--- config.mk ---
export PLATFORM = asap7
export DESIGN_NAME = note_recorder
export DESIGN_NICKNAME = d
export VERILOG_FILES = /design/src/rtl/note_recorder_pkg.sv /design/src/rtl/note_quantizer.sv /design/src/rtl/note_recorder.sv
export SDC_FILE = /design/constraint.sdc
export NUM_CORES = 1
export LEC_CHECK = 0
export BUFFER_PORTS_ARGS = -buffer_cell BUFx2_ASAP7_75t_R
export CORE_ASPECT_RATIO = 1.1
export CORE_UTILIZATION = 28
export CORNER = BC
export CTS_BUF_LIST = BUFx2_ASAP7_75t_R BUFx4_ASAP7_75t_R BUFx8_ASAP7_75t_R
export DETAILED_ROUTE_END_ITERATION = 7
export PLACE_DENSITY = 0.51
export SYNTH_ARGS = -nofsm -noshare
export SYNTH_HDL_FRONTEND = slang
export SYNTH_SLANG_ARGS = --single-unit
--- constraint.sdc ---
# times in ps, capacitances in fF
create_clock -name clk -period 485 [get_ports clk]
set_input_delay 24.25 -clock clk [delete_from_list [all_inputs] [get_ports clk]]
set_output_delay 24.25 -clock clk [all_outputs]
set_load 2 [all_outputs]
--- src/rtl/note_recorder_pkg.sv ---
// Shared song-entry encoding and constants for the note recorder and the tone player.
package note_recorder_pkg;

    localparam int unsigned OCTAVE_BITS    = 3;
    localparam int unsigned NOTE_BITS      = 3;
    localparam int unsigned LENGTH_BITS    = 3;
    localparam int unsigned FULL_NOTE_BITS = 4;
    localparam int unsigned NUM_KEYS       = 7;
    localparam int unsigned SEG_W          = 32;
    localparam int unsigned DATA_W         = OCTAVE_BITS + NOTE_BITS + LENGTH_BITS;

    localparam logic [NOTE_BITS-1:0]   NOTE_REST  = NOTE_BITS'(7);
    localparam logic [LENGTH_BITS-1:0] MAX_LENGTH = LENGTH_BITS'(6);

    typedef enum logic [2:0] {
        ST_IDLE,
        ST_ARM,
        ST_RUN,
        ST_QUANT,
        ST_COMMIT
    } rec_state_e;

    typedef struct packed {
        logic [OCTAVE_BITS-1:0] octave;
        logic [NOTE_BITS-1:0]   note;
        logic [LENGTH_BITS-1:0] length;
    } song_entry_t;

    // Lowest set key wins; no key pressed encodes as a rest.
    function automatic logic [NOTE_BITS-1:0] active_note(input logic [NUM_KEYS-1:0] keys);
        logic [NOTE_BITS-1:0] n;
        n = NOTE_REST;
        for (int i = int'(NUM_KEYS) - 1; i >= 0; i--) begin
            if (keys[i]) begin
                n = NOTE_BITS'(i);
            end
        end
        return n;
    endfunction

endpackage

--- src/rtl/note_quantizer.sv ---
// Walks length codes L = 0..MAX_LENGTH, one per cycle, to find the first L with (T >> L) <= D.
module note_quantizer
    import note_recorder_pkg::*;
(
    input  logic                   clk,
    input  logic                   rst_n,
    input  logic                   start,
    input  logic                   active,
    input  logic [SEG_W-1:0]       dur,
    input  logic [SEG_W-1:0]       whole,
    output logic                   done_c,
    output logic                   discard_c,
    output logic [LENGTH_BITS-1:0] len_c
);

    logic [LENGTH_BITS-1:0] len_q;
    logic [LENGTH_BITS-1:0] len_d;
    logic                   hit_c;

    // One candidate per cycle; running out of codes means the segment is too short to keep.
    always_comb begin
        hit_c     = (whole >> len_q) <= dur;
        done_c    = active && (hit_c || (len_q == MAX_LENGTH));
        discard_c = done_c && !hit_c;
        len_c     = len_q;
        len_d     = len_q;
        if (start) begin
            len_d = '0;
        end else if (active && !done_c) begin
            len_d = LENGTH_BITS'(len_q + 1'b1);
        end
    end

    always_ff @(posedge clk or negedge rst_n) begin
        if (!rst_n) begin
            len_q <= '0;
        end else begin
            len_q <= len_d;
        end
    end

endmodule

--- src/rtl/note_recorder.sv ---
// Records live key play as quantized {octave, note, length} entries into the song RAM write port.
module note_recorder
    import note_recorder_pkg::*;
#(
    parameter int unsigned CLK_HZ = 100_000_000,
    parameter int unsigned DEPTH  = 64,
    parameter int unsigned ADDR_W = 6
) (
    input  logic                      clk,
    input  logic                      rst_n,
    input  logic                      en,
    input  logic [NUM_KEYS-1:0]       key,
    input  logic [OCTAVE_BITS-1:0]    octave,
    input  logic [FULL_NOTE_BITS-1:0] full_note,
    output logic                      wr_en,
    output logic [ADDR_W-1:0]         wr_addr,
    output logic [DATA_W-1:0]         wr_data,
    output logic [ADDR_W:0]           count,
    output logic                      full,
    output logic                      busy
);

    localparam logic [ADDR_W:0] DEPTH_C = (ADDR_W + 1)'(DEPTH);

    rec_state_e             state_q, state_d;
    logic [NUM_KEYS-1:0]    key_s1_q, key_s1_d;
    logic [NUM_KEYS-1:0]    key_s2_q, key_s2_d;
    logic                   en_prev_q, en_prev_d;
    logic [SEG_W-1:0]       t_q, t_d;
    logic [SEG_W-1:0]       seg_cnt_q, seg_cnt_d;
    logic [NOTE_BITS-1:0]   seg_note_q, seg_note_d;
    logic [OCTAVE_BITS-1:0] seg_oct_q, seg_oct_d;
    logic [SEG_W-1:0]       dur_q, dur_d;
    logic [NOTE_BITS-1:0]   pend_note_q, pend_note_d;
    logic [OCTAVE_BITS-1:0] pend_oct_q, pend_oct_d;
    logic                   exit_q, exit_d;
    logic [ADDR_W:0]        count_q, count_d;
    logic                   wr_en_q, wr_en_d;
    logic [ADDR_W-1:0]      wr_addr_q, wr_addr_d;
    song_entry_t            wr_data_q, wr_data_d;
    logic                   full_q, full_d;
    logic                   busy_q, busy_d;

    logic [NOTE_BITS-1:0]   note_cur_c;
    logic                   en_rise_c;
    logic [63:0]            prod_c;
    logic [SEG_W-1:0]       t_new_c;
    logic                   q_start_c;
    logic                   q_done_c;
    logic                   q_discard_c;
    logic [LENGTH_BITS-1:0] q_len_c;

    note_quantizer u_quant (
        .clk       (clk),
        .rst_n     (rst_n),
        .start     (q_start_c),
        .active    (state_q == ST_QUANT),
        .dur       (dur_q),
        .whole     (t_q),
        .done_c    (q_done_c),
        .discard_c (q_discard_c),
        .len_c     (q_len_c)
    );

    always_comb begin
        key_s1_d    = key;
        key_s2_d    = key_s1_q;
        en_prev_d   = en;
        state_d     = state_q;
        t_d         = t_q;
        seg_cnt_d   = seg_cnt_q;
        seg_note_d  = seg_note_q;
        seg_oct_d   = seg_oct_q;
        dur_d       = dur_q;
        pend_note_d = pend_note_q;
        pend_oct_d  = pend_oct_q;
        exit_d      = exit_q;
        count_d     = count_q;
        wr_en_d     = 1'b0;
        wr_addr_d   = wr_addr_q;
        wr_data_d   = wr_data_q;
        q_start_c   = 1'b0;

        note_cur_c = active_note(key_s2_q);
        en_rise_c  = en && !en_prev_q;
        prod_c     = 64'(full_note) * 64'(CLK_HZ);
        t_new_c    = (prod_c[63:32] != '0) ? '1 : prod_c[31:0];

        // The current segment keeps aging while an earlier one is being quantized.
        if ((state_q == ST_RUN || state_q == ST_QUANT || state_q == ST_COMMIT) && (seg_cnt_q != '1)) begin
            seg_cnt_d = SEG_W'(seg_cnt_q + 1'b1);
        end

        case (state_q)
            ST_IDLE: begin
                if (en_rise_c) begin
                    count_d = '0;
                    t_d     = t_new_c;
                    exit_d  = 1'b0;
                    if (t_new_c != '0) begin
                        state_d = ST_ARM;
                    end
                end
            end
            ST_ARM: begin
                if (!en) begin
                    state_d = ST_IDLE;
                end else if (note_cur_c != NOTE_REST) begin
                    seg_cnt_d  = SEG_W'(1);
                    seg_note_d = note_cur_c;
                    seg_oct_d  = octave;
                    state_d    = ST_RUN;
                end
            end
            ST_RUN: begin
                if (!en) begin
                    // A held note is flushed on session end; a trailing rest is not.
                    if (seg_note_q != NOTE_REST) begin
                        dur_d       = seg_cnt_q;
                        pend_note_d = seg_note_q;
                        pend_oct_d  = seg_oct_q;
                        exit_d      = 1'b1;
                        q_start_c   = 1'b1;
                        state_d     = ST_QUANT;
                    end else begin
                        state_d = ST_IDLE;
                    end
                end else if (note_cur_c != seg_note_q) begin
                    dur_d       = seg_cnt_q;
                    pend_note_d = seg_note_q;
                    pend_oct_d  = seg_oct_q;
                    seg_cnt_d   = SEG_W'(1);
                    seg_note_d  = note_cur_c;
                    seg_oct_d   = octave;
                    q_start_c   = 1'b1;
                    state_d     = ST_QUANT;
                end
            end
            ST_QUANT: begin
                if (q_done_c) begin
                    if (q_discard_c) begin
                        state_d = exit_q ? ST_IDLE : ST_RUN;
                    end else begin
                        state_d = ST_COMMIT;
                        if (count_q < DEPTH_C) begin
                            wr_en_d   = 1'b1;
                            wr_addr_d = count_q[ADDR_W-1:0];
                            wr_data_d = '{octave: pend_oct_q, note: pend_note_q, length: q_len_c};
                        end
                    end
                end
            end
            ST_COMMIT: begin
                if (wr_en_q) begin
                    count_d = (ADDR_W + 1)'(count_q + 1'b1);
                end
                state_d = exit_q ? ST_IDLE : ST_RUN;
            end
            default: begin
                state_d = ST_IDLE;
            end
        endcase

        busy_d = (state_d == ST_QUANT) || (state_d == ST_COMMIT);
        full_d = (count_d == DEPTH_C);
    end

    always_ff @(posedge clk or negedge rst_n) begin
        if (!rst_n) begin
            state_q     <= ST_IDLE;
            key_s1_q    <= '0;
            key_s2_q    <= '0;
            en_prev_q   <= 1'b0;
            t_q         <= '0;
            seg_cnt_q   <= '0;
            seg_note_q  <= '0;
            seg_oct_q   <= '0;
            dur_q       <= '0;
            pend_note_q <= '0;
            pend_oct_q  <= '0;
            exit_q      <= 1'b0;
            count_q     <= '0;
            wr_en_q     <= 1'b0;
            wr_addr_q   <= '0;
            wr_data_q   <= '0;
            full_q      <= 1'b0;
            busy_q      <= 1'b0;
        end else begin
            state_q     <= state_d;
            key_s1_q    <= key_s1_d;
            key_s2_q    <= key_s2_d;
            en_prev_q   <= en_prev_d;
            t_q         <= t_d;
            seg_cnt_q   <= seg_cnt_d;
            seg_note_q  <= seg_note_d;
            seg_oct_q   <= seg_oct_d;
            dur_q       <= dur_d;
            pend_note_q <= pend_note_d;
            pend_oct_q  <= pend_oct_d;
            exit_q      <= exit_d;
            count_q     <= count_d;
            wr_en_q     <= wr_en_d;
            wr_addr_q   <= wr_addr_d;
            wr_data_q   <= wr_data_d;
            full_q      <= full_d;
            busy_q      <= busy_d;
        end
    end

    assign wr_en   = wr_en_q;
    assign wr_addr = wr_addr_q;
    assign wr_data = wr_data_q;
    assign count   = count_q;
    assign full    = full_q;
    assign busy    = busy_q;

endmodule

-- Word-level counts from Yosys, hierarchy flattened
Cells that the tools add are included.
- reduce and logical (&&, ||, !) cells: 23
- magnitude comparators: 2
- add/subtract/negate cells: 3
- muxes and demuxes: 60
- shift-type cells: 1
- multiply operators: 1
- bitwise operators: 1
- eq/ne operators: 20
- operators by type and width (cell ; count):
    $mux 32 ; 8
    $mux 3 ; 29
    $pmux 32 s2 ; 1
    $add 32x1->32 const B ; 1
    $le 32x32->1 ; 1
    $ne 32x32->1 const B ; 1
    $shr 31x3->32 ; 1
    $reduce_bool 31->1 ; 1
    $mul 4x19->23 const B ; 1
    $pmux 3 s5 ; 1
    $mux 7 ; 2
    $pmux 7 s2 ; 1
    $mux 1 ; 12
    $pmux 3 s2 ; 2
    $ne 2x2->1 const B ; 5
    $eq 3x2->1 const B ; 3
    $eq 3x3->1 const B ; 3
    $reduce_and 4->1 ; 2
    $reduce_bool 2->1 ; 4
    $add 7x1->7 const B ; 1
    $eq 7x7->1 const B ; 1
    $lt 7x7->1 const B ; 1
    $mux 2 ; 3
    $ne 2x1->1 const B ; 3
    other kinds (13) ; 23
- output and inout bits: 25
- register bits: 146

-- Longest topological paths before layout
Gate-level depths: netlist of the first run.
- word-level depth: 13
- mapped depth: 15

-- By module
From an unflattened synthesis of the first run, not the netlist that was laid out.
- cells, all modules: 1007
- area, all modules: 135.084 µm²
- by module, submodules not included (module ; sequential area each (µm²) ; cells each ; area an instance (µm²) ; instances):
    note_recorder ; 52.313 ; 658 ; 97.438 ; 1
    note_quantizer ; 1.137 ; 349 ; 37.646 ; 1

-- Worst setup path after synthesis of the first run
OpenSTA, ideal clock, no wires.
- path kind: register -> register
- start: register u_quant.len_q[1] (netlist: u_quant.len_c[1])
- end: register wr_addr_q[2] (netlist: wr_addr[2])
- slack: 135.7 ps
- data arrival time: 334.6 ps
- library setup time: 14.7 ps
- stages on the path, launching flop included: 15
- buffers on the path: 5
- path through: DFFASRHQNx1 > BUFx6f > BUFx4f > BUFx4f > OA211x2 > AO21x1 > OA21x2 > XOR2x2 > AND4x1 > AND4x1 > AO21x1 > BUFx6f > BUFx3 > AO21x1 > OA21x2
- cells in the longest elaborated chain, start to end: 7
- elaborated cells on any way between the ends: 9
- those cells by class: 1 x order compare; 1 x eq/ne; 1 x shift; 1 x bitwise; 5 x reduce/logical
- RTL lines (item ; RTL line ; source):
    from (decl) ; note_quantizer.sv:16 ; logic [LENGTH_BITS-1:0] len_q;
    from (signal assigned) ; note_quantizer.sv:38 ; len_q <= len_d;
    $shr 31x3->32 ; note_quantizer.sv:22 ; hit_c = (whole >> len_q) <= dur;
    $le 32x32->1 ; note_quantizer.sv:22 ;
    $logic_or 1x1->1 ; note_quantizer.sv:23 ; done_c = active && (hit_c || (len_q == MAX_LENGTH));
    $logic_and 1x1->1 ; note_quantizer.sv:23 ;
    $logic_and 1x1->1 ; note_quantizer.sv:24 ; discard_c = done_c && !hit_c;
    $not 1->1 (no source line) ; -- ;
    $reduce_and 4->1 (no source line) (*) ; -- ;
    to (signal assigned) ; note_recorder.sv:203 ; wr_addr_q <= wr_addr_d;
    to (decl) ; note_recorder.sv:39 ; logic [ADDR_W-1:0] wr_addr_q, wr_addr_d;
Every way passes the cells marked *; elsewhere a longest branch is shown, timed or not.
A chain may end at the register's enable or synchronous reset.

-- Worst setup path after layout of the first run
- start: register u_quant.len_q[1] (netlist: u_quant.len_c[1])
- end: register wr_addr_q[5] (netlist: wr_addr[5])
Same word-level chain as after synthesis.

==> out/metrics.cfg, run 1 <==
[run_status]
status = completed

[critical_path]
rrSetupSlack_ps = 56
cp.arrival_ps = 467
startpoint = u_quant.len_c[1]
cp-end-kind = flip-flop
critPathKind = reg -> reg
worst_r2r_startpoint = u_quant.len_c[1]
r2r_cells = 14
crit_path_start_kind = flip-flop
crit_path_end = wr_addr[5]
worstPathRequired_ps = 523
path_max_fanout = 31
r2r_end = wr_addr[5]

[placement]
io_buffers = 41
gp_congestion = 0.571
place_hpwl_mm = 2.01

[route]
postRouteAntennaNets = 0
avgRoutedWirePerCell_um = 2.15
wl_m4_um = 116
num_vias = 8912
drt_pre_antenna_iters = 4
vias_per_cell = 6.97
wl_m3_mm = 1.41
wirelength_mm = 2.75
drtIter0Drc = 219
drt-m2-wl_mm = 1.15
post-route-drc-count = 0

[sta]
fmax_ghz = 2.33
skew_ps = 6.58
timing_hold_violations_final = 0
worst_pin_slew_ps = 191
finalMaxSlewViolations = 0
timing.final.crit_share = 0.885
setup_tns_ps = 0
setup_viol = 0
max_slew_margin = 0.404
period_minus_slack_ps = 429
rsz0062_at_grt = no

[floorplanning]
fp.coreArea_sq_um = 459
start_util = 0.282
dieWidth_um = 22.5
row_count = 83
die_y_um = 24.6
die-area_sq_um = 552
ios = 42

[synth]
synth_area_sq_um = 129
post-synth-top-count-cell = DFFASRHQNx1
synth_top_area_frac = 0.413
async_reset_ff_frac = 1.00
yosys-top-cells-count = DFFASRHQNx1 (141), INVx1 (88), OA21x2 (70), NAND2x1 (68), AO21x1 (67)
yosysWarnings = 1
synth.largest_area_cell = DFFASRHQNx1
synth.area.top_cells = DFFASRHQNx1 (41%), OA21x2 (5.5%), NAND2x1 (4.6%)
synth-seq-cells = 141
ys.flop_type = DFFASRHQNx1
synth.distinct_cells = 43
syn_inst = 904
ys_seq_area_frac = 0.413
avgSynthCellArea_sq_um = 0.143

[power]
internal_power_mw = 1.41
powerDensity_nw_per_um2 = 16200
power.ir.vdd_worst_mv = 3.78
p_clk_frac = 0.161
seqPwrFrac = 0.304
combPwrFrac = 0.535
switchingPower_mw = 0.995
p_sw_frac = 0.414
finalPower_mw = 2.40
p_leak_nw = 73.5

[clock_network]
numCtsBuffers = 17
cts.sinks = 141
clkTransAtPathRegs_ps = 14
cts.path.max_buffers = 2
cts_resized = 0
clk-insertion-delay-late_ps = 54
htree_levels = 4
clockRootBuffer = BUFx8
cts_tree = built

[cells_and_area]
areaGrowthSynthToFinish_pct = 14.5
fillCellCount = 2175
n_antenna_cell = 0
fin_nets = 1117
layout-drive-gt1-share = 0.322

[global_route]
grt_pass1_wl_mm = 4.32
grt.total_usage = 0.0612
overflow = 0
grt_pass1_vias = 8080
grt_max_degree = 66

[job]
drv_cap = 0

[worst_hold_path]
hold_class = in -> reg

==> cell usage in the layout, fill, tap and decap left out, types with 24 or more instances in the layout <==
cell type / instances
AND2x2: 62
AND3x1: 35
AO21x1: 67
AOI21x1: 34
BUFx2: 71
DFFASRHQNx1: 141
INVx1: 88
NAND2x1: 68
NOR2x1: 24
OA21x2: 70
OAI21x1: 25
OR2x2: 25
OR3x1: 36
TIEHIx1: 141
==> layout make-up <==
class,count,area (sq um),share of cell area
clock inverter,13,1.91,0.0129
tie,141,6.17,0.0416
multi-input combinational,626,68.2,0.460
sequential,141,53.5,0.361
inverter,88,3.85,0.0260
clock buffer,19,3.22,0.0217
timing repair buffer,85,6.53,0.0441
tap,166,4.84,0.0327
==> routing by layer <==
layer | track usage | share of wire
M3 | 0.123 | 0.51
M2 | 0.144 | 0.42
M5 | 0.0193 | 0.025
M4 | 0.0135 | 0.042
M7 | 0 | 0
M6 | 0 | 0
==> cells by family (layout without fill, tap and decap cells) <==
kind of cell               Yosys count  count (layout)  synth area share
xor gates and xnor gates            31              31            0.0384
adders and majority gates            8               8           0.00811
other                                1             141          0.000338
and+or+nand+nor                    308             308             0.223
AOI/OAI and AO/OA                  279             279             0.257
buffers and inverters              136             205            0.0596
DFF                                141             141             0.413
==> metrics by stage <==
stage | setup WS (ps) | util | instance area [sq um] | hold slack (ps) | std cells
after floorplan | 136 | - | 136 | 7.35 | 1044
after global placement | 67.6 | 0.307 | 141 | 25.3 | 1217
after detailed placement | 66.8 | 0.307 | 141 | 25.4 | 1217
after CTS | 60.5 | 0.323 | 148 | 2.72 | 1279
after global routing | 44.7 | 0.323 | 148 | 2.29 | 1279
final | 55.9 | 0.323 | 148 | 4.10 | 1279
==> state kept, by name, summed over array words and instances, names as in the netlist <==
signal / count
dur_q: 32
seg_cnt_q: 32
t_q: 18
wr_data: 9
count: 7
key_s1_q: 7
key_s2_q: 7
wr_addr: 6
pend_note_q: 3
pend_oct_q: 3
seg_note_q: 3
seg_oct_q: 3
state_q: 3
u_quant.len_c: 3
busy: 1
en_prev_q: 1
exit_q: 1
full: 1
wr_en: 1
==> worst min-delay path by stage <==
stage / from / end / slack, ps / depth (start not counted)
floorplan: rst_n / busy / 7 / 0
global placement: key[5] / key_s1_q[5] / 25 / 1
detailed placement: key[0] / key_s1_q[0] / 25 / 1
CTS: key[0] / key_s1_q[0] / 3 / 4
global route: key[4] / key_s1_q[4] / 2 / 4
finish: key[4] / key_s1_q[4] / 4 / 4
==> power by group through the flow <==
| stage | Sequential, mW | Clock [mW] | Combinational, mW |
|---|---|---|---|
| after floorplan | 0.714 | 0 | 1.16 |
| after global placement | 0.743 | 0 | 1.28 |
| after detailed placement | 0.744 | 0 | 1.28 |
| after CTS | 0.734 | 0.395 | 1.29 |
| after global routing | 0.744 | 0.411 | 1.34 |
| final | 0.732 | 0.387 | 1.29 |
==> worst max-delay path, cell delays in order, from the launching register on <==
cell         delay [ps]
DFFASRHQNx1          62
BUFx6f               32
BUFx3                32
AND2x2               24
AO21x1               23
AO22x1               26
OR2x2                20
MAJx2                21
MAJx2                20
MAJx2                21
AO21x1               16
AO21x1               20
BUFx3                26
NAND2x2              31
OA21x2               24
==> what timing repair did <==
item | 4_1_cts | 5_1_grt
setup buffers | 0 | 0
hold buffers | 30 | 0
hold endpoints to repair | 21 | 0
(Power assumes the default switching activity.)
==> run 2, diff against run 1 <==
==> constraint.sdc (replaced) <==
# times in ps, capacitances in fF
create_clock -name clk -period 470 [get_ports clk]
set_input_delay 23.5 -clock clk [delete_from_list [all_inputs] [get_ports clk]]
set_output_delay 23.5 -clock clk [all_outputs]
set_load 2 [all_outputs]
==> run 2 against run 1 <==
Compared with the run above: utilization rose by 0.18 points; hold slack improved by 1.4 ps; setup slack improved by 2.6 ps; clock-buffer cell count fell by 2; via count rose by 0.52%; critical path type unchanged; critical endpoint is now busy; cell count rose by 0.47%; maximum frequency rose by 4.3%; die area did not move; design area rose by 0.57%; non-clock buffer count rose by 7.
==> out/metrics.cfg, run 2 (synthesis gave the netlist of run 1 again) <==
[power]
powerDensity_nw_per_um2 = 16700  ; +2.7%
internal_power_mw = 1.45  ; +2.8%
combPwrFrac = 0.534  ; about the same
seqPwrFrac = 0.304  ; about the same
power.ir.vdd_worst_mv = 3.58  ; -5.4%
p_leak_nw = 73.7  ; +0.27%
p_clk_frac = 0.162  ; about the same
switchingPower_mw = 1.03  ; +4.0%
finalPower_mw = 2.48  ; +3.3%
p_sw_frac = 0.416  ; +0.00280

[critical_path]
worst_r2r_startpoint = u_quant.len_c[1]
r2r_cells = 12  ; -2
worstPathRequired_ps = 507  ; -15 ps
cp-end-kind = flip-flop
rrSetupSlack_ps = 59  ; +3 ps
critPathKind = reg -> reg
cp.arrival_ps = 449  ; -18 ps
crit_path_start_kind = flip-flop
r2r_end = busy
path_max_fanout = 38  ; +23%

[sta]
rsz0062_at_grt = no
fmax_ghz = 2.43  ; +4.3%
skew_ps = 5.19  ; -1.39 ps
timing.final.crit_share = 0.875  ; -0.00924
finalMaxSlewViolations = 0  ; unchanged
worst_pin_slew_ps = 180  ; -11.0 ps
setup_viol = 0  ; unchanged
timing_hold_violations_final = 0  ; unchanged
period_minus_slack_ps = 411  ; -17.6 ps
fin_hold_ws_ps = 5.46  ; +1.36 ps
setup_tns_ps = 0  ; unchanged
max_slew_margin = 0.439  ; +0.0343

[floorplanning]
dieWidth_um = 22.5  ; unchanged
row_count = 83  ; unchanged
start_util = 0.282  ; unchanged
fp.coreArea_sq_um = 459  ; unchanged
ios = 42  ; unchanged
die-area_sq_um = 552  ; unchanged
die_y_um = 24.6  ; unchanged

[route]
avgRoutedWirePerCell_um = 2.14  ; -0.72%
postRouteAntennaNets = 0  ; unchanged
num_vias = 8958  ; +0.52%
wirelength_mm = 2.74  ; -0.25%
vias_per_cell = 6.97  ; about the same
drt_pre_antenna_iters = 4  ; unchanged
post-route-drc-count = 0  ; unchanged
drtIter0Drc = 235  ; +7.3%

[clock_network]
cts_tree = built
cts_resized = 0  ; unchanged
clockRootBuffer = BUFx8
post-cts-setup-buffers = 0  ; unchanged
cts.sinks = 141  ; unchanged
cts.path.max_buffers = 2  ; unchanged
numCtsBuffers = 17  ; unchanged
clkTransAtPathRegs_ps = 14  ; about the same
htree_levels = 4  ; unchanged
clk-insertion-delay-late_ps = 53  ; about the same

[placement]
gp_congestion = 0.557  ; -2.5%
dp.cells = 1217  ; unchanged
io_buffers = 41  ; unchanged
place_hpwl_mm = 1.99  ; -1.0%

[global_route]
overflow = 0  ; unchanged
grt_max_degree = 69  ; +4.5%
grt.total_usage = 0.0604  ; -0.000800
grt_pass1_wl_mm = 4.28  ; -0.95%
grt_pass1_vias = 8128  ; +0.59%

[cells_and_area]
areaGrowthSynthToFinish_pct = 15.1
n_antenna_cell = 0  ; unchanged
mostFrequentLayoutCells = DFFASRHQNx1 (141), TIEHIx1 (141), INVx1 (88)
final_util = 0.325  ; +0.00184
fillCellCount = 2168  ; -0.32%
fin_cells = 1285  ; +0.47%
layout-drive-gt1-share = 0.325  ; +0.00364
fin_nets = 1124  ; +0.63%
reg.largest.list = dur_q x32, seg_cnt_q x32, t_q x18

[run_status]
status = completed

[worst_hold_path]
hold_class = in -> reg
min_to = key_s1_q[3]
min-delay-start = key[3]
hold_path_depth = 4  ; unchanged

[job]
drv_cap = 0  ; unchanged

==> run 2: changes by cell type in the layout (fill, tap and decap cells not counted), sizes merged <==
| cell | before | now |
|---|---|---|
| CKINVDC | 3 | 5 |
| INV | 98 | 97 |
| BUF | 104 | 109 |
==> run 2: critical path, cell delays in order (launching register included) <==
cell and delay, ps:
DFFASRHQNx1 46, BUFx3 44, NAND2x1 22, OA211x2 35
OR3x1 22, AO33x2 32, OR5x1 43, NOR3x1 20
AND4x1 31, AO21x1 26, BUFx3 29, AND3x1 22
OR2x2 15
==> run 2: layout make-up <==
type / instances / area (sq um) / share of cell area
clock buffers: 17 / 2.97 / 0.0200
clock inverters: 14 / 2.55 / 0.0171
inverters: 88 / 3.85 / 0.0258
multi-input cells: 626 / 68.2 / 0.458
flip-flops and latches: 141 / 53.5 / 0.359
well taps: 166 / 4.84 / 0.0325
tie cells: 141 / 6.17 / 0.0414
repair buffers: 92 / 6.98 / 0.0469
==> run 2: power groups by stage <==
stage | Combinational (mW) | Sequential, mW | Clock, mW
final | 1.33 | 0.756 | 0.403
after global placement | 1.32 | 0.767 | 0
after global routing | 1.39 | 0.766 | 0.426
after CTS | 1.33 | 0.757 | 0.410
after detailed placement | 1.32 | 0.767 | 0
after floorplan | 1.19 | 0.737 | 0
==> run 2: metrics by stage <==
| step | setup slack [ps] | cell area, sq um |
|---|---|---|
| 2_1_floorplan | 121 | 136 |
| 3_3_place_gp | 70.4 | 141 |
| 3_5_place_dp | 66.8 | 141 |
| 4_1_cts | 62.1 | 149 |
| 5_1_grt | 49.1 | 149 |
| 6_report | 58.5 | 149 |
==> run 2: layer usage <==
metal  vias up  wire [um]  GRT usage
M5           0         67     0.0177
M4          48        111     0.0137
M3         264       1450      0.126
M6           0          0          0
M1        3414          -          -
M2        5232       1120      0.136
M7           -          0          0
==> run 2: worst max-delay path by stage <==
stage	from	endpoint	slack [ps]	cells after the start
finish	u_quant.len_c[1]	busy	59	12
global route	u_quant.len_c[1]	busy	49	12
CTS	u_quant.len_c[1]	busy	62	12
detailed placement	u_quant.len_c[1]	busy	67	12
global placement	u_quant.len_c[1]	busy	70	12
floorplan	u_quant.len_c[1]	wr_addr[2]	121	14
==> run 2: what timing repair did <==
item | 4_1_cts | 5_1_grt
hold buffers | 37 | 0
endpoints found under the hold margin | 47 | 0
setup endpoints to repair | 0 | 0
